This design was run with modified .lib files in place of the original ASAP7 PDK's. Gate delays, capacitances and power were changed (see the excerpt below), so these are not the results of the original ASAP7. The PDK's .lef, .gds and wire RC files are unchanged.

==> config.mk <==
export PLATFORM = asap7
export DESIGN_NAME = multi_clip_controller
export DESIGN_NICKNAME = d
export VERILOG_FILES = /design/src/rtl/audio_pkg.sv /design/src/rtl/clip_addr_counter.sv /design/src/rtl/multi_clip_controller.sv
export SDC_FILE = /design/constraint.sdc
export NUM_CORES = 1
export LEC_CHECK = 0
export ABC_AREA = 1
export BUFFER_PORTS_ARGS = -buffer_cell BUFx4_ASAP7_75t_R
export CAP_MARGIN = 20
export CORE_MARGIN = 2
export CORE_UTILIZATION = 40
export CORNER = TC
export DETAILED_ROUTE_END_ITERATION = 10
export GPL_TIMING_DRIVEN = 0
export PLACE_DENSITY = 0.65
export SLEW_MARGIN = 20
export SYNTH_ARGS = -nofsm -noshare
export SYNTH_HDL_FRONTEND = slang
export SYNTH_SLANG_ARGS = --single-unit
export TC_NLDM_LIB_FILES = /design/modified/asap7sc7p5t_AO_RVT_TT_nldm_211120.lib /design/modified/asap7sc7p5t_INVBUF_RVT_TT_nldm_220122.lib /design/modified/asap7sc7p5t_OA_RVT_TT_nldm_211120.lib /design/modified/asap7sc7p5t_SIMPLE_RVT_TT_nldm_211120.lib /design/modified/asap7sc7p5t_SEQ_RVT_TT_nldm_220123.lib
==> constraint.sdc <==
# times in ps, capacitances in fF
create_clock -name clock_i -period 580 [get_ports clock_i]
set_input_delay 29 -clock clock_i [delete_from_list [all_inputs] [get_ports clock_i]]
set_output_delay 29 -clock clock_i [all_outputs]
set_load 5 [all_outputs]
==> src/rtl/audio_pkg.sv <==
// Shared types and default sizing for the audio clip record/playback path.
package audio_pkg;

  typedef enum logic [1:0] {
    IDLE   = 2'd0,
    RECORD = 2'd1,
    PLAY   = 2'd2,
    FINISH = 2'd3
  } mc_state_t;

  localparam int CLIP_WORDS_DEFAULT = 48000;
  localparam int NUM_CLIPS_DEFAULT  = 4;

endpackage

==> src/rtl/clip_addr_counter.sv <==
// Word-address counter for the active clip bank, with a terminal-address compare.
module clip_addr_counter #(
  parameter int ADDR_WIDTH = 16
) (
  input  logic                  clk_i,
  input  logic                  rst_i,
  input  logic                  clear_i,
  input  logic                  inc_i,
  input  logic [ADDR_WIDTH-1:0] terminal_i,
  output logic [ADDR_WIDTH-1:0] count_o,
  output logic                  terminal_o
);

  logic [ADDR_WIDTH-1:0] count_q;

  always_ff @(posedge clk_i or posedge rst_i) begin
    if (rst_i) begin
      count_q <= '0;
    end else if (clear_i) begin
      count_q <= '0;
    end else if (inc_i) begin
      count_q <= count_q + ADDR_WIDTH'(1);
    end
  end

  assign count_o    = count_q;
  assign terminal_o = (count_q == terminal_i);

endmodule

==> src/rtl/multi_clip_controller.sv <==
// Record/playback sequencer for NUM_CLIPS clip banks: per-word handshakes,
// per-clip recorded length and a valid bit per clip.
module multi_clip_controller
  import audio_pkg::*;
#(
  parameter int NUM_CLIPS  = NUM_CLIPS_DEFAULT,
  parameter int CLIP_WORDS = CLIP_WORDS_DEFAULT,
  parameter int ADDR_WIDTH = 16,
  parameter int SEL_WIDTH  = $clog2(NUM_CLIPS)
) (
  input  logic                  clock_i,
  input  logic                  reset_i,
  input  logic [SEL_WIDTH-1:0]  clip_select_i,
  input  logic                  play_i,
  input  logic                  record_i,
  input  logic                  stop_i,
  output logic                  ser_enable_o,
  input  logic                  ser_word_valid_i,
  output logic                  deser_enable_o,
  input  logic                  deser_word_req_i,
  output logic [ADDR_WIDTH-1:0] mem_addr_o,
  output logic                  mem_we_o,
  output logic [NUM_CLIPS-1:0]  mem_en_o,
  output logic [SEL_WIDTH-1:0]  active_clip_o,
  output logic                  playing_o,
  output logic                  recording_o,
  output logic [NUM_CLIPS-1:0]  clip_valid_o,
  output logic                  done_o,
  output logic                  error_o
);

  localparam logic [ADDR_WIDTH-1:0] REC_LAST = ADDR_WIDTH'(CLIP_WORDS - 1);
  localparam logic [ADDR_WIDTH:0]   FULL_LEN = (ADDR_WIDTH + 1)'(CLIP_WORDS);

  mc_state_t             state_q;
  logic [SEL_WIDTH-1:0]  clip_q;
  logic [ADDR_WIDTH:0]   len_q [NUM_CLIPS];
  logic [NUM_CLIPS-1:0]  valid_q;
  logic [ADDR_WIDTH:0]   pend_len_q;
  logic                  from_record_q;
  logic                  error_q;

  logic                  play_go;
  logic                  record_go;
  logic                  wr_xfer;
  logic                  rd_xfer;
  logic [ADDR_WIDTH-1:0] play_last;
  logic [ADDR_WIDTH-1:0] term_addr;
  logic [ADDR_WIDTH-1:0] addr;
  logic                  at_term;

  // Handshake: a word moves in exactly the cycle its valid/req is high while
  // the matching state is active; a coincident stop_i suppresses the transfer.
  assign play_go   = (state_q == IDLE) && play_i && valid_q[clip_select_i];
  assign record_go = (state_q == IDLE) && record_i && !play_i;
  assign wr_xfer   = (state_q == RECORD) && ser_word_valid_i && !stop_i;
  assign rd_xfer   = (state_q == PLAY) && deser_word_req_i && !stop_i;

  assign play_last = ADDR_WIDTH'(len_q[clip_q] - 1'b1);
  assign term_addr = (state_q == RECORD) ? REC_LAST : play_last;

  clip_addr_counter #(.ADDR_WIDTH(ADDR_WIDTH)) u_addr (
    .clk_i      (clock_i),
    .rst_i      (reset_i),
    .clear_i    (play_go || record_go),
    .inc_i      (wr_xfer || rd_xfer),
    .terminal_i (term_addr),
    .count_o    (addr),
    .terminal_o (at_term)
  );

  always_ff @(posedge clock_i or posedge reset_i) begin
    if (reset_i) begin
      state_q       <= IDLE;
      clip_q        <= '0;
      valid_q       <= '0;
      pend_len_q    <= '0;
      from_record_q <= 1'b0;
      error_q       <= 1'b0;
      for (int i = 0; i < NUM_CLIPS; i++) len_q[i] <= '0;
    end else begin
      error_q <= 1'b0;
      case (state_q)
        IDLE: begin
          if (play_i) begin
            clip_q <= clip_select_i;
            if (valid_q[clip_select_i]) begin
              state_q       <= PLAY;
              from_record_q <= 1'b0;
            end else begin
              error_q <= 1'b1;
            end
          end else if (record_i) begin
            clip_q        <= clip_select_i;
            state_q       <= RECORD;
            from_record_q <= 1'b1;
          end
        end
        RECORD: begin
          // The address equals the number of words already written.
          if (stop_i) begin
            pend_len_q <= (ADDR_WIDTH + 1)'(addr);
            state_q    <= FINISH;
          end else if (ser_word_valid_i && at_term) begin
            pend_len_q <= FULL_LEN;
            state_q    <= FINISH;
          end
        end
        PLAY: begin
          if (stop_i || (deser_word_req_i && at_term)) begin
            state_q <= FINISH;
          end
        end
        FINISH: begin
          if (from_record_q) begin
            len_q[clip_q]   <= pend_len_q;
            valid_q[clip_q] <= (pend_len_q != '0);
          end
          state_q <= IDLE;
        end
        default: state_q <= IDLE;
      endcase
    end
  end

  assign mem_en_o       = (wr_xfer || rd_xfer) ?
                          ({{(NUM_CLIPS-1){1'b0}}, 1'b1} << clip_q) : '0;
  assign mem_we_o       = wr_xfer;
  assign mem_addr_o     = addr;
  assign ser_enable_o   = (state_q == RECORD);
  assign recording_o    = (state_q == RECORD);
  assign deser_enable_o = (state_q == PLAY);
  assign playing_o      = (state_q == PLAY);
  assign done_o         = (state_q == FINISH);
  assign error_o        = error_q;
  assign active_clip_o  = clip_q;
  assign clip_valid_o   = valid_q;

endmodule

==> asap7_excerpts/config.mk <==
# From asap7/config.mk (excerpt)
# A value set with ?= is a default, which the design's own settings replace.
export DONT_USE_CELLS          = *x1p*_ASAP7* *xp*_ASAP7*
export DONT_USE_CELLS          += SDF* ICG*
export IO_PLACER_H             ?= M4
export IO_PLACER_V             ?= M5
export PLACE_DENSITY ?= 0.60
export MIN_ROUTING_LAYER       ?= M2
export MIN_CLK_ROUTING_LAYER   ?= M4
export MAX_ROUTING_LAYER       ?= M7
==> asap7_excerpts/tech.lef <==
# From asap7/lef/asap7_tech_1x_201209.lef (excerpt)
LAYER M1
  TYPE ROUTING ;
  DIRECTION VERTICAL ;
  PITCH 0.036 ;
  WIDTH 0.018 ;
END M1
LAYER M2
  TYPE ROUTING ;
  DIRECTION HORIZONTAL ;
  WIDTH 0.018 ;
  PITCH 0.045 0.036 ;
END M2
LAYER M3
  TYPE ROUTING ;
  DIRECTION VERTICAL ;
  PITCH 0.036 ;
  WIDTH 0.018 ;
END M3
LAYER M4
  TYPE ROUTING ;
  DIRECTION HORIZONTAL ;
  PITCH 0.048 ;
  WIDTH 0.024 ;
END M4
LAYER M5
  TYPE ROUTING ;
  DIRECTION VERTICAL ;
  PITCH 0.048 ;
  WIDTH 0.024 ;
END M5
LAYER M6
  TYPE ROUTING ;
  DIRECTION HORIZONTAL ;
  PITCH 0.064 ;
  WIDTH 0.032 ;
END M6
LAYER M7
  TYPE ROUTING ;
  DIRECTION VERTICAL ;
  PITCH 0.064 ;
  WIDTH 0.032 ;
  TYPE ROUTING ;
  DIRECTION VERTICAL ;
END M7
# From asap7/lef/asap7sc7p5t_28_R_1x_220121a.lef (excerpt)
SITE asap7sc7p5t
  CLASS CORE ;
  SIZE 0.054 BY 0.270 ;
END asap7sc7p5t
==> asap7_excerpts/setRC.tcl <==
# From asap7/setRC.tcl (excerpt)
# kohm/um and fF/um, for estimates until the routed wires are extracted.
set_layer_rc -layer M2 -resistance 4.62311E-02 -capacitance 1.84542E-01
set_layer_rc -layer M3 -resistance 3.63251E-02 -capacitance 1.53955E-01
set_layer_rc -layer M4 -resistance 2.03083E-02 -capacitance 1.89434E-01
set_layer_rc -layer M5 -resistance 1.93005E-02 -capacitance 1.71593E-01
set_layer_rc -layer M6 -resistance 1.18619E-02 -capacitance 1.76146E-01
set_layer_rc -layer M7 -resistance 1.25311E-02 -capacitance 1.47030E-01
set_wire_rc -signal -resistance 3.23151E-02 -capacitance 1.73323E-01
set_wire_rc -clock -resistance 5.13971E-02 -capacitance 1.44549E-01
==> asap7_excerpts/modified/cells.lib <==
/* Modified .lib (not the original ASAP7 values) */
/* An excerpt, not the whole library; the values are the modified ones that the flow read. Cells:
   for some kinds of gate, the type with the most total area after synthesis. It also covers part of
   the worst setup path after layout. Some of that path's arcs have their delay table, with only the
   index points near the path's slews and loads. Where several tables fit an arc's edges, the
   slowest sets its delay; tables that set no delay on this path are left out. Further tables are
   examples, with their first few index points only. All files have the units and conditions of the
   first. Everything else is left out. */
/* /design/modified/asap7sc7p5t_AO_RVT_TT_nldm_211120.lib (modified) */
library (asap7sc7p5t_AO_RVT_TT_nldm_211120) {
  delay_model : table_lookup;
  capacitive_load_unit (1,ff);
  leakage_power_unit : "1pW";
  time_unit : "1ps";
  voltage_unit : "1V";
  nom_voltage : 0.7;
  lu_table_template (delay_template_7x7_x1) {
    variable_1 : input_net_transition;
    variable_2 : total_output_net_capacitance;
  }
  cell (AO21x1_ASAP7_75t_R) {
    area : 0.08748;
    leakage_power () {
      value : 157.733;
    }
    pin (Y) {
      direction : output;
      function : "(A1 * A2) + (B)";
    }
    pin (A1) {
      direction : input;
      capacitance : 0.711712;
      rise_capacitance : 0.711712;
      fall_capacitance : 0.700773;
    }
    pin (A2) {
      direction : input;
      capacitance : 0.729626;
      rise_capacitance : 0.729626;
      fall_capacitance : 0.729101;
    }
    pin (B) {
      direction : input;
      capacitance : 0.730543;
      rise_capacitance : 0.722573;
      fall_capacitance : 0.730543;
    }
  }
  cell (AOI21x1_ASAP7_75t_R) {
    area : 0.11664;
    pin (Y) {
      direction : output;
      function : "(!A1 * !B) + (!A2 * !B)";
      timing () {
        related_pin : "A2";
        timing_sense : negative_unate;
        timing_type : combinational;
        cell_rise (delay_template_7x7_x1) {
          index_1 ("5, 10, 20, 40");
          index_2 ("5.76, 11.52, 23.04");
          values ( \
            "23.2799, 40.6506, 75.3674", \
            "24.3977, 41.7745, 76.4754", \
            "26.5159, 43.8903, 78.6115", \
            "30.6702, 48.0571, 82.9226" \
          );
        }
      }
    }
    pin (A1) {
      direction : input;
      capacitance : 1.42403;
      rise_capacitance : 1.4065;
      fall_capacitance : 1.42403;
    }
    pin (A2) {
      direction : input;
      capacitance : 1.23301;
      rise_capacitance : 1.23301;
      fall_capacitance : 1.23196;
    }
    pin (B) {
      direction : input;
      capacitance : 1.45199;
      rise_capacitance : 1.45199;
      fall_capacitance : 1.44947;
    }
  }
}
/* /design/modified/asap7sc7p5t_INVBUF_RVT_TT_nldm_220122.lib (modified) */
library (asap7sc7p5t_INVBUF_RVT_TT_nldm_211120) {
  lu_table_template (delay_template_7x7_x1) {
    variable_1 : input_net_transition;
    variable_2 : total_output_net_capacitance;
  }
  cell (BUFx12f_ASAP7_75t_R) {
    area : 0.26244;
    pin (Y) {
      direction : output;
      function : "A";
      timing () {
        related_pin : "A";
        timing_sense : positive_unate;
        timing_type : combinational;
        cell_fall (delay_template_7x7_x1) {
          index_1 ("20, 40, 80");
          index_2 ("11.52, 23.04, 46.08");
          values ( \
            "15.5875, 18.1417, 22.686", \
            "19.5162, 22.141, 26.7305", \
            "24.9555, 27.6984, 32.4155" \
          );
        }
      }
    }
    pin (A) {
      direction : input;
      capacitance : 3.11603;
      rise_capacitance : 3.11603;
      fall_capacitance : 3.11408;
    }
  }
  cell (BUFx2_ASAP7_75t_R) {
    area : 0.0729;
    leakage_power () {
      value : 349.251;
    }
    pin (Y) {
      direction : output;
      function : "A";
    }
    pin (A) {
      direction : input;
      capacitance : 0.710591;
      rise_capacitance : 0.710591;
      fall_capacitance : 0.710526;
    }
  }
  cell (INVx1_ASAP7_75t_R) {
    area : 0.04374;
    leakage_power () {
      value : 106.922;
    }
    pin (Y) {
      direction : output;
      function : "!A";
    }
    pin (A) {
      direction : input;
      capacitance : 0.805906;
      rise_capacitance : 0.805906;
      fall_capacitance : 0.805541;
    }
  }
  cell (INVx5_ASAP7_75t_R) {
    area : 0.10206;
    pin (Y) {
      direction : output;
      function : "!A";
      timing () {
        related_pin : "A";
        timing_sense : negative_unate;
        timing_type : combinational;
        cell_rise (delay_template_7x7_x1) {
          index_1 ("10, 20");
          index_2 ("2.88, 5.76, 11.52");
          values ( \
            "6.44752, 8.44625, 12.246", \
            "8.52472, 11.1784, 15.3256" \
          );
        }
      }
    }
    pin (A) {
      direction : input;
      capacitance : 3.77974;
      rise_capacitance : 3.77904;
      fall_capacitance : 3.77974;
    }
  }
}
/* /design/modified/asap7sc7p5t_OA_RVT_TT_nldm_211120.lib (modified) */
library (asap7sc7p5t_OA_RVT_TT_nldm_211120) {
  lu_table_template (delay_template_7x7_x1) {
    variable_1 : input_net_transition;
    variable_2 : total_output_net_capacitance;
  }
  cell (OA21x2_ASAP7_75t_R) {
    area : 0.10206;
    leakage_power () {
      value : 300.519;
    }
    pin (Y) {
      direction : output;
      function : "(A1 * B) + (A2 * B)";
      timing () {
        related_pin : "A1";
        timing_sense : positive_unate;
        timing_type : combinational;
        cell_rise (delay_template_7x7_x1) {
          index_1 ("5, 10");
          index_2 ("1.44, 2.88, 5.76");
          values ( \
            "15.7762, 18.5345, 23.3221", \
            "16.9137, 19.6702, 24.4518" \
          );
        }
      }
    }
    pin (A1) {
      direction : input;
      capacitance : 0.721089;
      rise_capacitance : 0.711288;
      fall_capacitance : 0.721089;
    }
    pin (A2) {
      direction : input;
      capacitance : 0.760358;
      rise_capacitance : 0.759101;
      fall_capacitance : 0.760358;
    }
    pin (B) {
      direction : input;
      capacitance : 0.74445;
      rise_capacitance : 0.74445;
      fall_capacitance : 0.734644;
    }
  }
}
/* /design/modified/asap7sc7p5t_SIMPLE_RVT_TT_nldm_211120.lib (modified) */
library (asap7sc7p5t_SIMPLE_RVT_TT_nldm_211120) {
  lu_table_template (delay_template_7x7_x1) {
    variable_1 : input_net_transition;
    variable_2 : total_output_net_capacitance;
  }
  power_lut_template (power_template_7x7_x1) {
    variable_1 : input_transition_time;
    variable_2 : total_output_net_capacitance;
  }
  cell (AND3x1_ASAP7_75t_R) {
    area : 0.08748;
    leakage_power () {
      value : 189.429;
    }
    pin (Y) {
      direction : output;
      function : "(A * B * C)";
      timing () {
        related_pin : "A";
        timing_sense : positive_unate;
        timing_type : combinational;
        cell_rise (delay_template_7x7_x1) {
          index_1 ("5, 10, 20");
          index_2 ("0.72, 1.44, 2.88");
          values ( \
            "16.2084, 19.0073, 23.7941", \
            "17.1673, 20.0012, 24.733", \
            "19.2882, 22.0407, 26.8191" \
          );
        }
      }
    }
    pin (A) {
      direction : input;
      capacitance : 0.672321;
      rise_capacitance : 0.671576;
      fall_capacitance : 0.672321;
    }
    pin (B) {
      direction : input;
      capacitance : 0.630437;
      rise_capacitance : 0.630437;
      fall_capacitance : 0.616855;
    }
    pin (C) {
      direction : input;
      capacitance : 0.629611;
      rise_capacitance : 0.629611;
      fall_capacitance : 0.614776;
    }
  }
  cell (NAND2x1_ASAP7_75t_R) {
    area : 0.08748;
    leakage_power () {
      value : 150.539;
    }
    pin (Y) {
      direction : output;
      function : "(!A) + (!B)";
      internal_power () {
        related_pin : "B";
        rise_power (power_template_7x7_x1) {
          index_1 ("5, 10, 20");
          index_2 ("0.72, 1.44");
          values ( \
            "0.195834, 0.203624", \
            "0.18813, 0.194233", \
            "0.180508, 0.185152" \
          );
        }
      }
    }
    pin (A) {
      direction : input;
      capacitance : 1.50508;
      rise_capacitance : 1.50508;
      fall_capacitance : 1.45004;
    }
    pin (B) {
      direction : input;
      capacitance : 1.5053;
      rise_capacitance : 1.50304;
      fall_capacitance : 1.5053;
    }
  }
  cell (NAND2x2_ASAP7_75t_R) {
    area : 0.1458;
    pin (Y) {
      direction : output;
      function : "(!A) + (!B)";
      timing () {
        related_pin : "B";
        timing_sense : negative_unate;
        timing_type : combinational;
        cell_fall (delay_template_7x7_x1) {
          index_1 ("10, 20, 40");
          index_2 ("1.44, 2.88, 5.76");
          values ( \
            "4.55408, 5.75806, 8.07516", \
            "5.70169, 7.30103, 9.83466", \
            "7.17299, 9.38646, 12.8359" \
          );
        }
      }
    }
    pin (A) {
      direction : input;
      capacitance : 2.92152;
      rise_capacitance : 2.92152;
      fall_capacitance : 2.80826;
    }
    pin (B) {
      direction : input;
      capacitance : 3.10007;
      rise_capacitance : 3.09797;
      fall_capacitance : 3.10007;
    }
  }
  cell (NOR2x1_ASAP7_75t_R) {
    area : 0.08748;
    leakage_power () {
      value : 211.722;
    }
    pin (Y) {
      direction : output;
      function : "(!A * !B)";
      timing () {
        related_pin : "B";
        timing_sense : negative_unate;
        timing_type : combinational;
        cell_fall (delay_template_7x7_x1) {
          index_1 ("5, 10, 20, 40, 80");
          index_2 ("1.44, 2.88");
          values ( \
            "5.76166, 8.52942", \
            "6.69419, 9.53798", \
            "8.60378, 11.5229", \
            "11.3532, 15.1985", \
            "15.0571, 20.3606" \
          );
        }
      }
      internal_power () {
        related_pin : "B";
        rise_power (power_template_7x7_x1) {
          index_1 ("5, 10");
          index_2 ("0.72, 1.44");
          values ( \
            "0.187026, 0.190692", \
            "0.181097, 0.186737" \
          );
        }
      }
    }
    pin (A) {
      direction : input;
      capacitance : 1.14155;
      rise_capacitance : 1.09867;
      fall_capacitance : 1.14155;
    }
    pin (B) {
      direction : input;
      capacitance : 1.15959;
      rise_capacitance : 1.15959;
      fall_capacitance : 1.15677;
    }
  }
  cell (OR3x1_ASAP7_75t_R) {
    area : 0.08748;
    leakage_power () {
      value : 179.791;
    }
    pin (Y) {
      direction : output;
      function : "(A) + (B) + (C)";
      timing () {
        related_pin : "A";
        timing_sense : positive_unate;
        timing_type : combinational;
        cell_rise (delay_template_7x7_x1) {
          index_1 ("5, 10");
          index_2 ("0.72, 1.44");
          values ( \
            "7.31759, 9.00075", \
            "8.23922, 9.9192" \
          );
        }
      }
    }
    pin (A) {
      direction : input;
      capacitance : 0.703896;
      rise_capacitance : 0.703896;
      fall_capacitance : 0.7014;
    }
    pin (B) {
      direction : input;
      capacitance : 0.658144;
      rise_capacitance : 0.644674;
      fall_capacitance : 0.658144;
    }
    pin (C) {
      direction : input;
      capacitance : 0.658484;
      rise_capacitance : 0.643758;
      fall_capacitance : 0.658484;
    }
  }
  cell (TIEHIx1_ASAP7_75t_R) {
    area : 0.04374;
    leakage_power () {
      value : 1.7449;
    }
    pin (H) {
      direction : output;
      function : "1";
    }
  }
  cell (XNOR2x1_ASAP7_75t_R) {
    area : 0.17496;
    pin (Y) {
      direction : output;
      function : "(A * B) + (!A * !B)";
      timing () {
        related_pin : "B";
        timing_sense : positive_unate;
        timing_type : combinational;
        when : "A";
        cell_rise (delay_template_7x7_x1) {
          index_1 ("10, 20");
          index_2 ("2.88, 5.76, 11.52");
          values ( \
            "15.9454, 19.7544, 26.8752", \
            "17.3357, 21.1442, 28.2701" \
          );
        }
      }
    }
    pin (A) {
      direction : input;
      capacitance : 2.32493;
      rise_capacitance : 2.27413;
      fall_capacitance : 2.32493;
    }
    pin (B) {
      direction : input;
      capacitance : 2.32002;
      rise_capacitance : 2.30332;
      fall_capacitance : 2.32002;
    }
  }
  cell (XOR2x2_ASAP7_75t_R) {
    area : 0.16038;
    leakage_power () {
      value : 373.3;
    }
    pin (Y) {
      direction : output;
      function : "(A * !B) + (!A * B)";
    }
    pin (A) {
      direction : input;
      capacitance : 1.40888;
      rise_capacitance : 1.28389;
      fall_capacitance : 1.40888;
    }
    pin (B) {
      direction : input;
      capacitance : 1.48721;
      rise_capacitance : 1.48721;
      fall_capacitance : 1.47544;
    }
  }
}
/* /design/modified/asap7sc7p5t_SEQ_RVT_TT_nldm_220123.lib (modified) */
library (asap7sc7p5t_SEQ_RVT_TT_nldm_220123) {
  lu_table_template (delay_template_7x7) {
    variable_1 : input_net_transition;
    variable_2 : total_output_net_capacitance;
  }
  power_lut_template (passive_power_template_7x1) {
    variable_1 : input_transition_time;
  }
  cell (DFFASRHQNx1_ASAP7_75t_R) {
    area : 0.37908;
    leakage_power () {
      value : 409.748;
    }
    pin (QN) {
      direction : output;
      function : "IQN";
      timing () {
        related_pin : "CLK";
        timing_sense : non_unate;
        timing_type : rising_edge;
        cell_fall (delay_template_7x7) {
          index_1 ("10, 20, 40");
          index_2 ("2.88, 5.76");
          values ( \
            "46.8829, 56.0147", \
            "49.1682, 58.3016", \
            "53.0223, 62.1584" \
          );
        }
      }
    }
    pin (CLK) {
      direction : input;
      capacitance : 0.587882;
      rise_capacitance : 0.587882;
      fall_capacitance : 0.585592;
      internal_power () {
        when : "(!D * !RESETN * !SETN * !QN)";
        rise_power (passive_power_template_7x1) {
          index_1 ("5, 10");
          values ( \
            "0.261674, 0.258826" \
          );
        }
      }
    }
    pin (D) {
      direction : input;
      capacitance : 0.713332;
      rise_capacitance : 0.713332;
      fall_capacitance : 0.709619;
    }
    pin (RESETN) {
      direction : input;
      capacitance : 0.939533;
      rise_capacitance : 0.939533;
      fall_capacitance : 0.936401;
    }
    pin (SETN) {
      direction : input;
      capacitance : 1.3709;
      rise_capacitance : 1.36809;
      fall_capacitance : 1.3709;
    }
    ff (IQN,IQNN) {
      clear : "!SETN";
      clocked_on : "CLK";
      next_state : "!D";
      preset : "!RESETN";
    }
  }
}
(results with the modified .lib)
Yosys cells after proc, flatten, opt, wreduce, memory -nomap -nowiden
Cells that the tools add are included.

storage, ports and cells
  register bits = 111
  word-level logic and storage cells = 88
  output and inout port bits = 33
  input port bits = 9

cells by class
  bitwise operators = 1
  shift-type cells = 1
  magnitude comparators = 5
  equality and inequality tests = 9
  add/sub/neg operators = 2
  reduce and logical (&&, ||, !) cells = 27
  multiplexer cells = 32

operator list
  kind                   count
  $mux 16                5
  $bwmux 68              1
  $mux 17                3
  $bmux 17 s2            1
  $demux 17 s2           1
  $reduce_bool 17->1     1
  $add 16x1->16 const B  1
  $eq 16x16->1           1
  $mux 2                 8
  $sub 16x1->16 const B  1
  $logic_and 1x1->1      12
  $mux 1                 8
  $pmux 2 s4             1
  $lt 2x3->1 const B     2
  $ne 3x2->1 const B     2
  $reduce_and 2->1       3
  $reduce_bool 2->1      3
  $bwmux 4               1
  $eq 2x2->1 const B     2
  $mux 4                 1
  $ne 2x1->1 const B     2
  $reduce_and 4->1       1
  $shl 1x2->4 const A    1
  $ge 3x3->1 const B     1
  11 further kinds       14

Longest topological paths before layout
  depth in word-level cells = 11
  gate-level depth with buffers = 23

By module
From an unflattened synthesis, not the netlist that was laid out.

second synthesis, totals
  cell total of the unflattened synthesis = 733
  area, all modules = 105.880 sq um

by module, submodules not included
  module                 area each (sq um)  instances  cells each
  multi_clip_controller  84.316             1          577
  clip_addr_counter      21.564             1          156

Worst setup path before layout
Ideal clock, no wire load.

  path type = register -> register
  from = register clip_q[0] (netlist: active_clip_o[0])
  to = register pend_len_q[15]
  setup time = 12.4 ps
  path slack = 263.4 ps
  required time = 567.6 ps
  cell stages (with the launch flop) = 22
  data arrival time = 304.2 ps
  cells stage by stage = DFFASRHQNx1 > BUFx12f > INVx5 > BUFx12f > BUFx12f > NOR3x2 > NOR2x1 > NAND2x2 > NOR2x2 > NAND2x2 > NOR2x1 > NAND2x1 > XNOR2x1 > NOR2x2 > XOR2x2 > NAND2x2 > NOR2x2 > NAND3x2 > AOI21x1 > BUFx6f > NOR2x2 > NOR2x2

between the ends
  word-level cells in the longest chain between the ends = 10

RTL lines
  what                                         line                          text
  from (decl)                                  multi_clip_controller.sv:36   logic [SEL_WIDTH-1:0] clip_q;
  from (signal assigned)                       multi_clip_controller.sv:86   clip_q <= clip_select_i;
  from (signal assigned)                       multi_clip_controller.sv:94   clip_q <= clip_select_i;
  $not 2->3 (not written as such)              multi_clip_controller.sv:59   assign play_last = ADDR_WIDTH'(len_q[clip_q] - 1'b1);
  $bmux 17 s2                                  multi_clip_controller.sv:59
  $mux 16 (not written as such) (2 in series)  multi_clip_controller.sv:59
  $sub 16x1->16                                multi_clip_controller.sv:59
  $mux 16                                      multi_clip_controller.sv:60   assign term_addr = (state_q == RECORD) ? REC_LAST : play_last;
  $eq 16x16->1                                 clip_addr_counter.sv:27       assign terminal_o = (count_q == terminal_i);
  $logic_and 1x1->1                            multi_clip_controller.sv:104  end else if (ser_word_valid_i && at_term) begin
  $reduce_bool 2->1 (no source line)           -
  $reduce_and 2->1 (no source line)            -
  to (signal assigned)                         multi_clip_controller.sv:102  pend_len_q <= (ADDR_WIDTH + 1)'(addr);
  to (decl)                                    multi_clip_controller.sv:39   logic [ADDR_WIDTH:0] pend_len_q;

No other way between the ends. The select of a mux whose other input is x is not followed.
A chain may end at the register's enable or synchronous reset.

Worst setup path after layout
Ends and elaborated chain as after synthesis.

The excerpt's cells in the synthesized netlist
instances and area
  cell type                      count  area of all instances (sq um)
  DFFASRHQNx1                    106    40.182
  NOR2x1                         182    15.921
  NAND2x1                        114    9.973
  OA21x2                         64     6.532
  INVx1                          60     2.624
  XOR2x2                         16     2.566
  AND3x1                         28     2.449
  BUFx2                          27     1.968
  NAND2x2                        13     1.895
  BUFx12f                        7      1.837
  AO21x1                         16     1.400
  OR3x1                          15     1.312
  AOI21x1                        6      0.700
  XNOR2x1                        1      0.175
  INVx5                          1      0.102
  TIEHIx1                        1      0.044
  types not in the excerpt (23)  169    23.663
  total                          826    113.345

Worst setup path after layout, arc by arc
Loads are pin plus wire capacitance. Wire resistance can move a delay away from a plain table lookup.

start of the path
  path type = register -> register
  clock arrival at the launching flip-flop = 48.6 ps

arc by arc
  cell type    pins     transitions  wire delay to the input (ps)  input transition (ps)  fanout  output load (fF)  cell delay (ps)  output arrival (ps)
  DFFASRHQNx1  CLK->QN  rise->fall   0.0                           27.5                   1       3.16              51.4             100.0
  BUFx12f      A->Y     fall->fall   0.3                           27.7                   9       16.96             17.4             117.6
  INVx5        A->Y     fall->rise   1.9                           12.9                   2       4.70              8.4              127.9
  BUFx12f      A->Y     rise->rise   0.1                           10.0                   10      22.38             13.7             141.7
  BUFx12f      A->Y     rise->rise   1.5                           16.7                   10      25.19             15.3             158.5
  NAND2x2      B->Y     rise->fall   2.8                           19.5                   3       4.31              8.0              169.3
  NOR2x1       B->Y     fall->rise   1.1                           11.7                   1       1.39              7.5              178.0
  NOR2x1       B->Y     rise->fall   0.2                           10.9                   1       1.61              7.1              185.3
  NAND2x1      B->Y     fall->rise   0.1                           9.5                    2       5.28              14.7             200.0
  NOR2x1       B->Y     rise->fall   2.0                           31.3                   1       1.60              10.5             212.5
  NAND2x1      B->Y     fall->rise   0.1                           11.1                   1       1.21              6.9              219.5
  NOR2x1       B->Y     rise->fall   0.1                           9.7                    1       1.63              6.9              226.6
  NAND2x1      B->Y     fall->rise   0.1                           10.7                   1       2.38              9.4              236.1
  XNOR2x1      B->Y     rise->rise   0.2                           15.7                   2       4.16              18.2             254.4
  NOR2x2       B->Y     rise->fall   0.6                           27.3                   2       3.07              9.8              264.8
  XOR2x2       A->Y     fall->rise   0.2                           14.1                   1       2.97              23.8             288.8
  NAND2x2      A->Y     rise->fall   0.2                           12.1                   1       2.25              5.6              294.7
  NOR2x2       A->Y     fall->rise   0.2                           6.7                    1       4.41              8.9              303.7
  NAND3x2      A->Y     rise->fall   0.7                           14.6                   2       3.48              6.9              311.3
  AOI21x1      A2->Y    fall->rise   0.8                           10.3                   7       10.80             38.6             350.7
  BUFx6f       A->Y     rise->rise   0.3                           82.3                   10      15.09             25.3             376.3
  NOR2x2       B->Y     rise->fall   3.6                           22.5                   1       2.38              8.3              388.2
  NOR2x2       B->Y     fall->rise   0.2                           11.3                   1       1.08              5.5              393.8

at the end point
  data arrival time = 393.9 ps
  required time = 616.3 ps
  path slack = 222.3 ps

(results with the modified .lib)
==> summary.md <==
| Metric | Value |
|---|---|
| Adder-cell share of the synthesized area | 0% |
| Simple-gate area share of the yosys netlist | 43.4% |
| Final net count | approximately 1000 |
| Achievable Freq | 2800 MHz |
| Worst Hold Path EP | state_q[0]$_DFFE_PP0P_ |
| Clk slew on worst S/H paths | about 27 ps |
| Post-route ant nets | 0 |
| Die height | roughly 21 µm |
| Post-CTS setup buffer count | 0 |
| Final Hold Viols | 0 |
| CP max stage cell | DFFASRHQNx1 |
| Max_cap viols | 0 |
| XOR/XNOR share of the synthesized area | 2.71% |
| Async SR Flop Fraction | 100% |
| Share of cells above drive strength 1 | about a quarter |
| Initial core utilization | between 40 and 50% |
| Setup Total Neg Slack | 0 ps |
| Io pins | 42 |
| DRT Pass-1 Iters | 4 |
| Flop-to-flop setup slack | about 220 ps |
| Average size of a mapped cell | 0.137 µm² |
| Compound-Gate Fraction of Synth Area | between 10% and 20% |
| Sink Count | about 110 |
| Unrepaired setup endpoints after global routing | no |
| R2R depth | 22 |
| Chip Width | 20.8 µm |
| Inserted Clock Buffers | 9 |
| Hpwl dp | a little under 2000 µm |
| Core area | 276 µm² |
| Worst r2r src | active_clip_o[0]$_DFFE_PP0P_ |
| Hold path depth | 3 |
| Area Growth Syn to Fin | 13.5% |
| Max-slew violations | 0 |
| Final Setup Violations | 0 |
| Final Instance Area | 129 µm² |
| CTS Buffer Depth | 2 |
| Largest family of logic cells by synthesized area | simple AND/OR/NAND/NOR gates |
| Worst-margin pin slew | between 80 and 90 ps |
| Later-pin clock latency in the skew report | roughly 50 ps |
| Crit end category | flip-flop |
| Total track usage | a little over 7% |
| Max-slew headroom | 73.4% |
| Max incr delay on CP | 51 ps |
| Initial DRC count | 170 |
| CP startpoint kind | flip-flop |
| Power per Cell Area | about 15000 nW/µm² |
| Most frequent cell after synthesis | NOR2x1 |
| HP Class | primary input to flip-flop |
| Synth unique cells | 39 |
| P_leak | 170 nW |
| Most frequent cells after synthesis | 182 x NOR2x1, 114 x NAND2x1, 106 x DFFASRHQNx1 |
| Worst hold margin | 6.94 ps |
| Synth Flop Type | DFFASRHQNx1 |
| Fin crit period | 358 ps |
| Via/cell ratio | between 6 and 7 |
| Residual DRC | 0 |
| Flops & latches, synth | 106 |
| Post-Route WL | 2530 µm |
| Largest net degree at the start of global routing | 39 |
| Clk root buf | BUFx4 |
| CTS tree | built |
| Peak VDD IR | 3910 µV |
| Die ar. | 434 µm² |
| CP Max Fanout | 10 |
| Worst R2R End | pend_len_q[15]$_DFFE_PP0P_ |
| Cells after Synth | 826 |
| Hold wc startpoint | play_i |
| Via count | 7508 |
| Worst path arrival time | 394 ps |
| Clock skew | 6.18 ps |
| Wirelength per Cell | 2.27 µm |
| Synth top area cells | DFFASRHQNx1 35%, NOR2x1 14%, NAND2x1 8.8%, NOR3x1 8.3%, OA21x2 5.8% |
| H-tree levels | 3 |
| Yosys warnings | 1 |
| N_diodes | 0 |
| Row cnt | 61 |
| Req. time, crit path | 616 ps |
| Post-synth top area share | 35.5% |
| Area after DPL | 127 µm² |
| Mapped Area | approximately 110 µm² |
| WS Path Type | flip-flop to flip-flop |
| First-pass GRT wire length | 3830 µm |
| Outcome | complete, no violations |
| Grt ovf | 0 |
| Final critical-path share of the clock period | 61.7% |
| Buffers on Ports | 41 |
| CP cell instances | BUFx12f -> INVx5 -> BUFx12f -> BUFx12f -> NAND2x2 -> NOR2x1 -> NOR2x1 -> NAND2x1 -> NOR2x1 -> NAND2x1 -> NOR2x1 -> NAND2x1 -> XNOR2x1 -> NOR2x2 -> XOR2x2 -> NAND2x2 -> NOR2x2 -> NAND3x2 -> AOI21x1 -> BUFx6f -> NOR2x2 -> NOR2x2 |
| Number of global-route vias before repair | 6727 |
| CP startpoint | active_clip_o[0]$_DFFE_PP0P_ |
| Leading area contributor after synthesis | DFFASRHQNx1 |
| Routability Congestion | about 0.58 |
| Register area share after synthesis | about 35% |
-- timing repair --
| action | in CTS | in global routing |
|---|---|---|
| gates resized for setup | 0 | 0 |
| hold buffers | 2 | 1 |
| hold endpoints to repair | 5 | 1 |
-- layout make-up --
| cell class | count | area, µm² |
|---|---|---|
| timing repair buffer | 46 | 5.28 |
| fill | 1506 | 147 |
| clock buffer | 10 | 1.09 |
| sequential | 106 | 40.2 |
| tie | 106 | 4.64 |
| multi-input combinational | 612 | 65.3 |
| clock inverter | 5 | 0.729 |
| inverter | 64 | 2.97 |
| buffer | 43 | 4.91 |
| tap | 122 | 3.56 |
-- cell families (layout without fill, tap and decap cells) --
kind of cell,count (synthesis),after routing
and+or+nand+nor,472,472
AOI/OAI and AO/OA,121,121
buffers and inverters,107,168
DFF,106,106
xor gates and xnor gates,19,19
other,1,106
-- per-layer routing --
layer	vias up	global-route usage (%)	routed length (µm)
M7	-	0	0
M1	2843	-	-
M4	41	1.64	190
M3	340	14.6	1260
M5	0	1.08	33
M2	4284	17.0	1040
M6	0	0	0
-- state kept, by name (all words and copies together), names as in the netlist --
name / flops
len_q: 64
pend_len_q: 16
u_addr.count_o: 16
clip_valid_o: 4
active_clip_o: 2
state_q: 2
error_o: 1
from_record_q: 1
-- critical path: cells and delay by family, from the launching register on --
family | cells | cell delay [ps]
AO/OA/AOI/OAI | 1 | 39
XOR/XNOR | 2 | 42
buffers and inverters | 5 | 80
flip-flops | 1 | 51
AND/OR/NAND/NOR | 14 | 116
-- power by group --
group	switching, W	internal, W	total [W]
Sequential	0.000123	0.000333	0.000456
Clock	0.0000969	0.0000272	0.000124
Combinational	0.000902	0.000422	0.00132
-- cells in the final DEF, fill, tap and decap left out, drive strengths merged, types with 5 or more instances in the layout --
| cell | count |
|---|---|
| OR3 | 15 |
| AOI21 | 6 |
| OR2 | 6 |
| AND3 | 28 |
| OA21 | 64 |
| DFFASRHQN | 106 |
| BUF | 99 |
| OAI21 | 28 |
| AND4 | 5 |
| NAND3 | 7 |
| AND2 | 14 |
| TIEHI | 106 |
| NOR3 | 63 |
| NOR2 | 203 |
| NAND2 | 127 |
| INV | 68 |
| AO21 | 16 |
| XOR2 | 17 |
-- per-stage QoR --
step           worst slack, ps  util, %  power (W)  cells
6_report                   222     46.7    0.00190   1114
5_1_grt                    211     46.7    0.00197   1114
4_1_cts                    227     46.6    0.00191   1113
3_5_place_dp               234     45.9    0.00179   1096
3_3_place_gp               151     45.6    0.00179   1094
2_1_floorplan              247        -    0.00164    931
-- how the worst max path moves through the flow --
stage                                                to  slack [ps]  depth (start not counted)
after floorplan            active_clip_o[0]$_DFFE_PP0P_         247                          1
after global placement    u_addr.count_o[8]$_DFFE_PP0P_         151                          2
after detailed placement     pend_len_q[15]$_DFFE_PP0P_         234                         22
after CTS                    pend_len_q[15]$_DFFE_PP0P_         227                         21
after global routing         pend_len_q[15]$_DFFE_PP0P_         211                         21
final                        pend_len_q[15]$_DFFE_PP0P_         222                         22
Note: power is estimated with default switching activity, not from simulation.
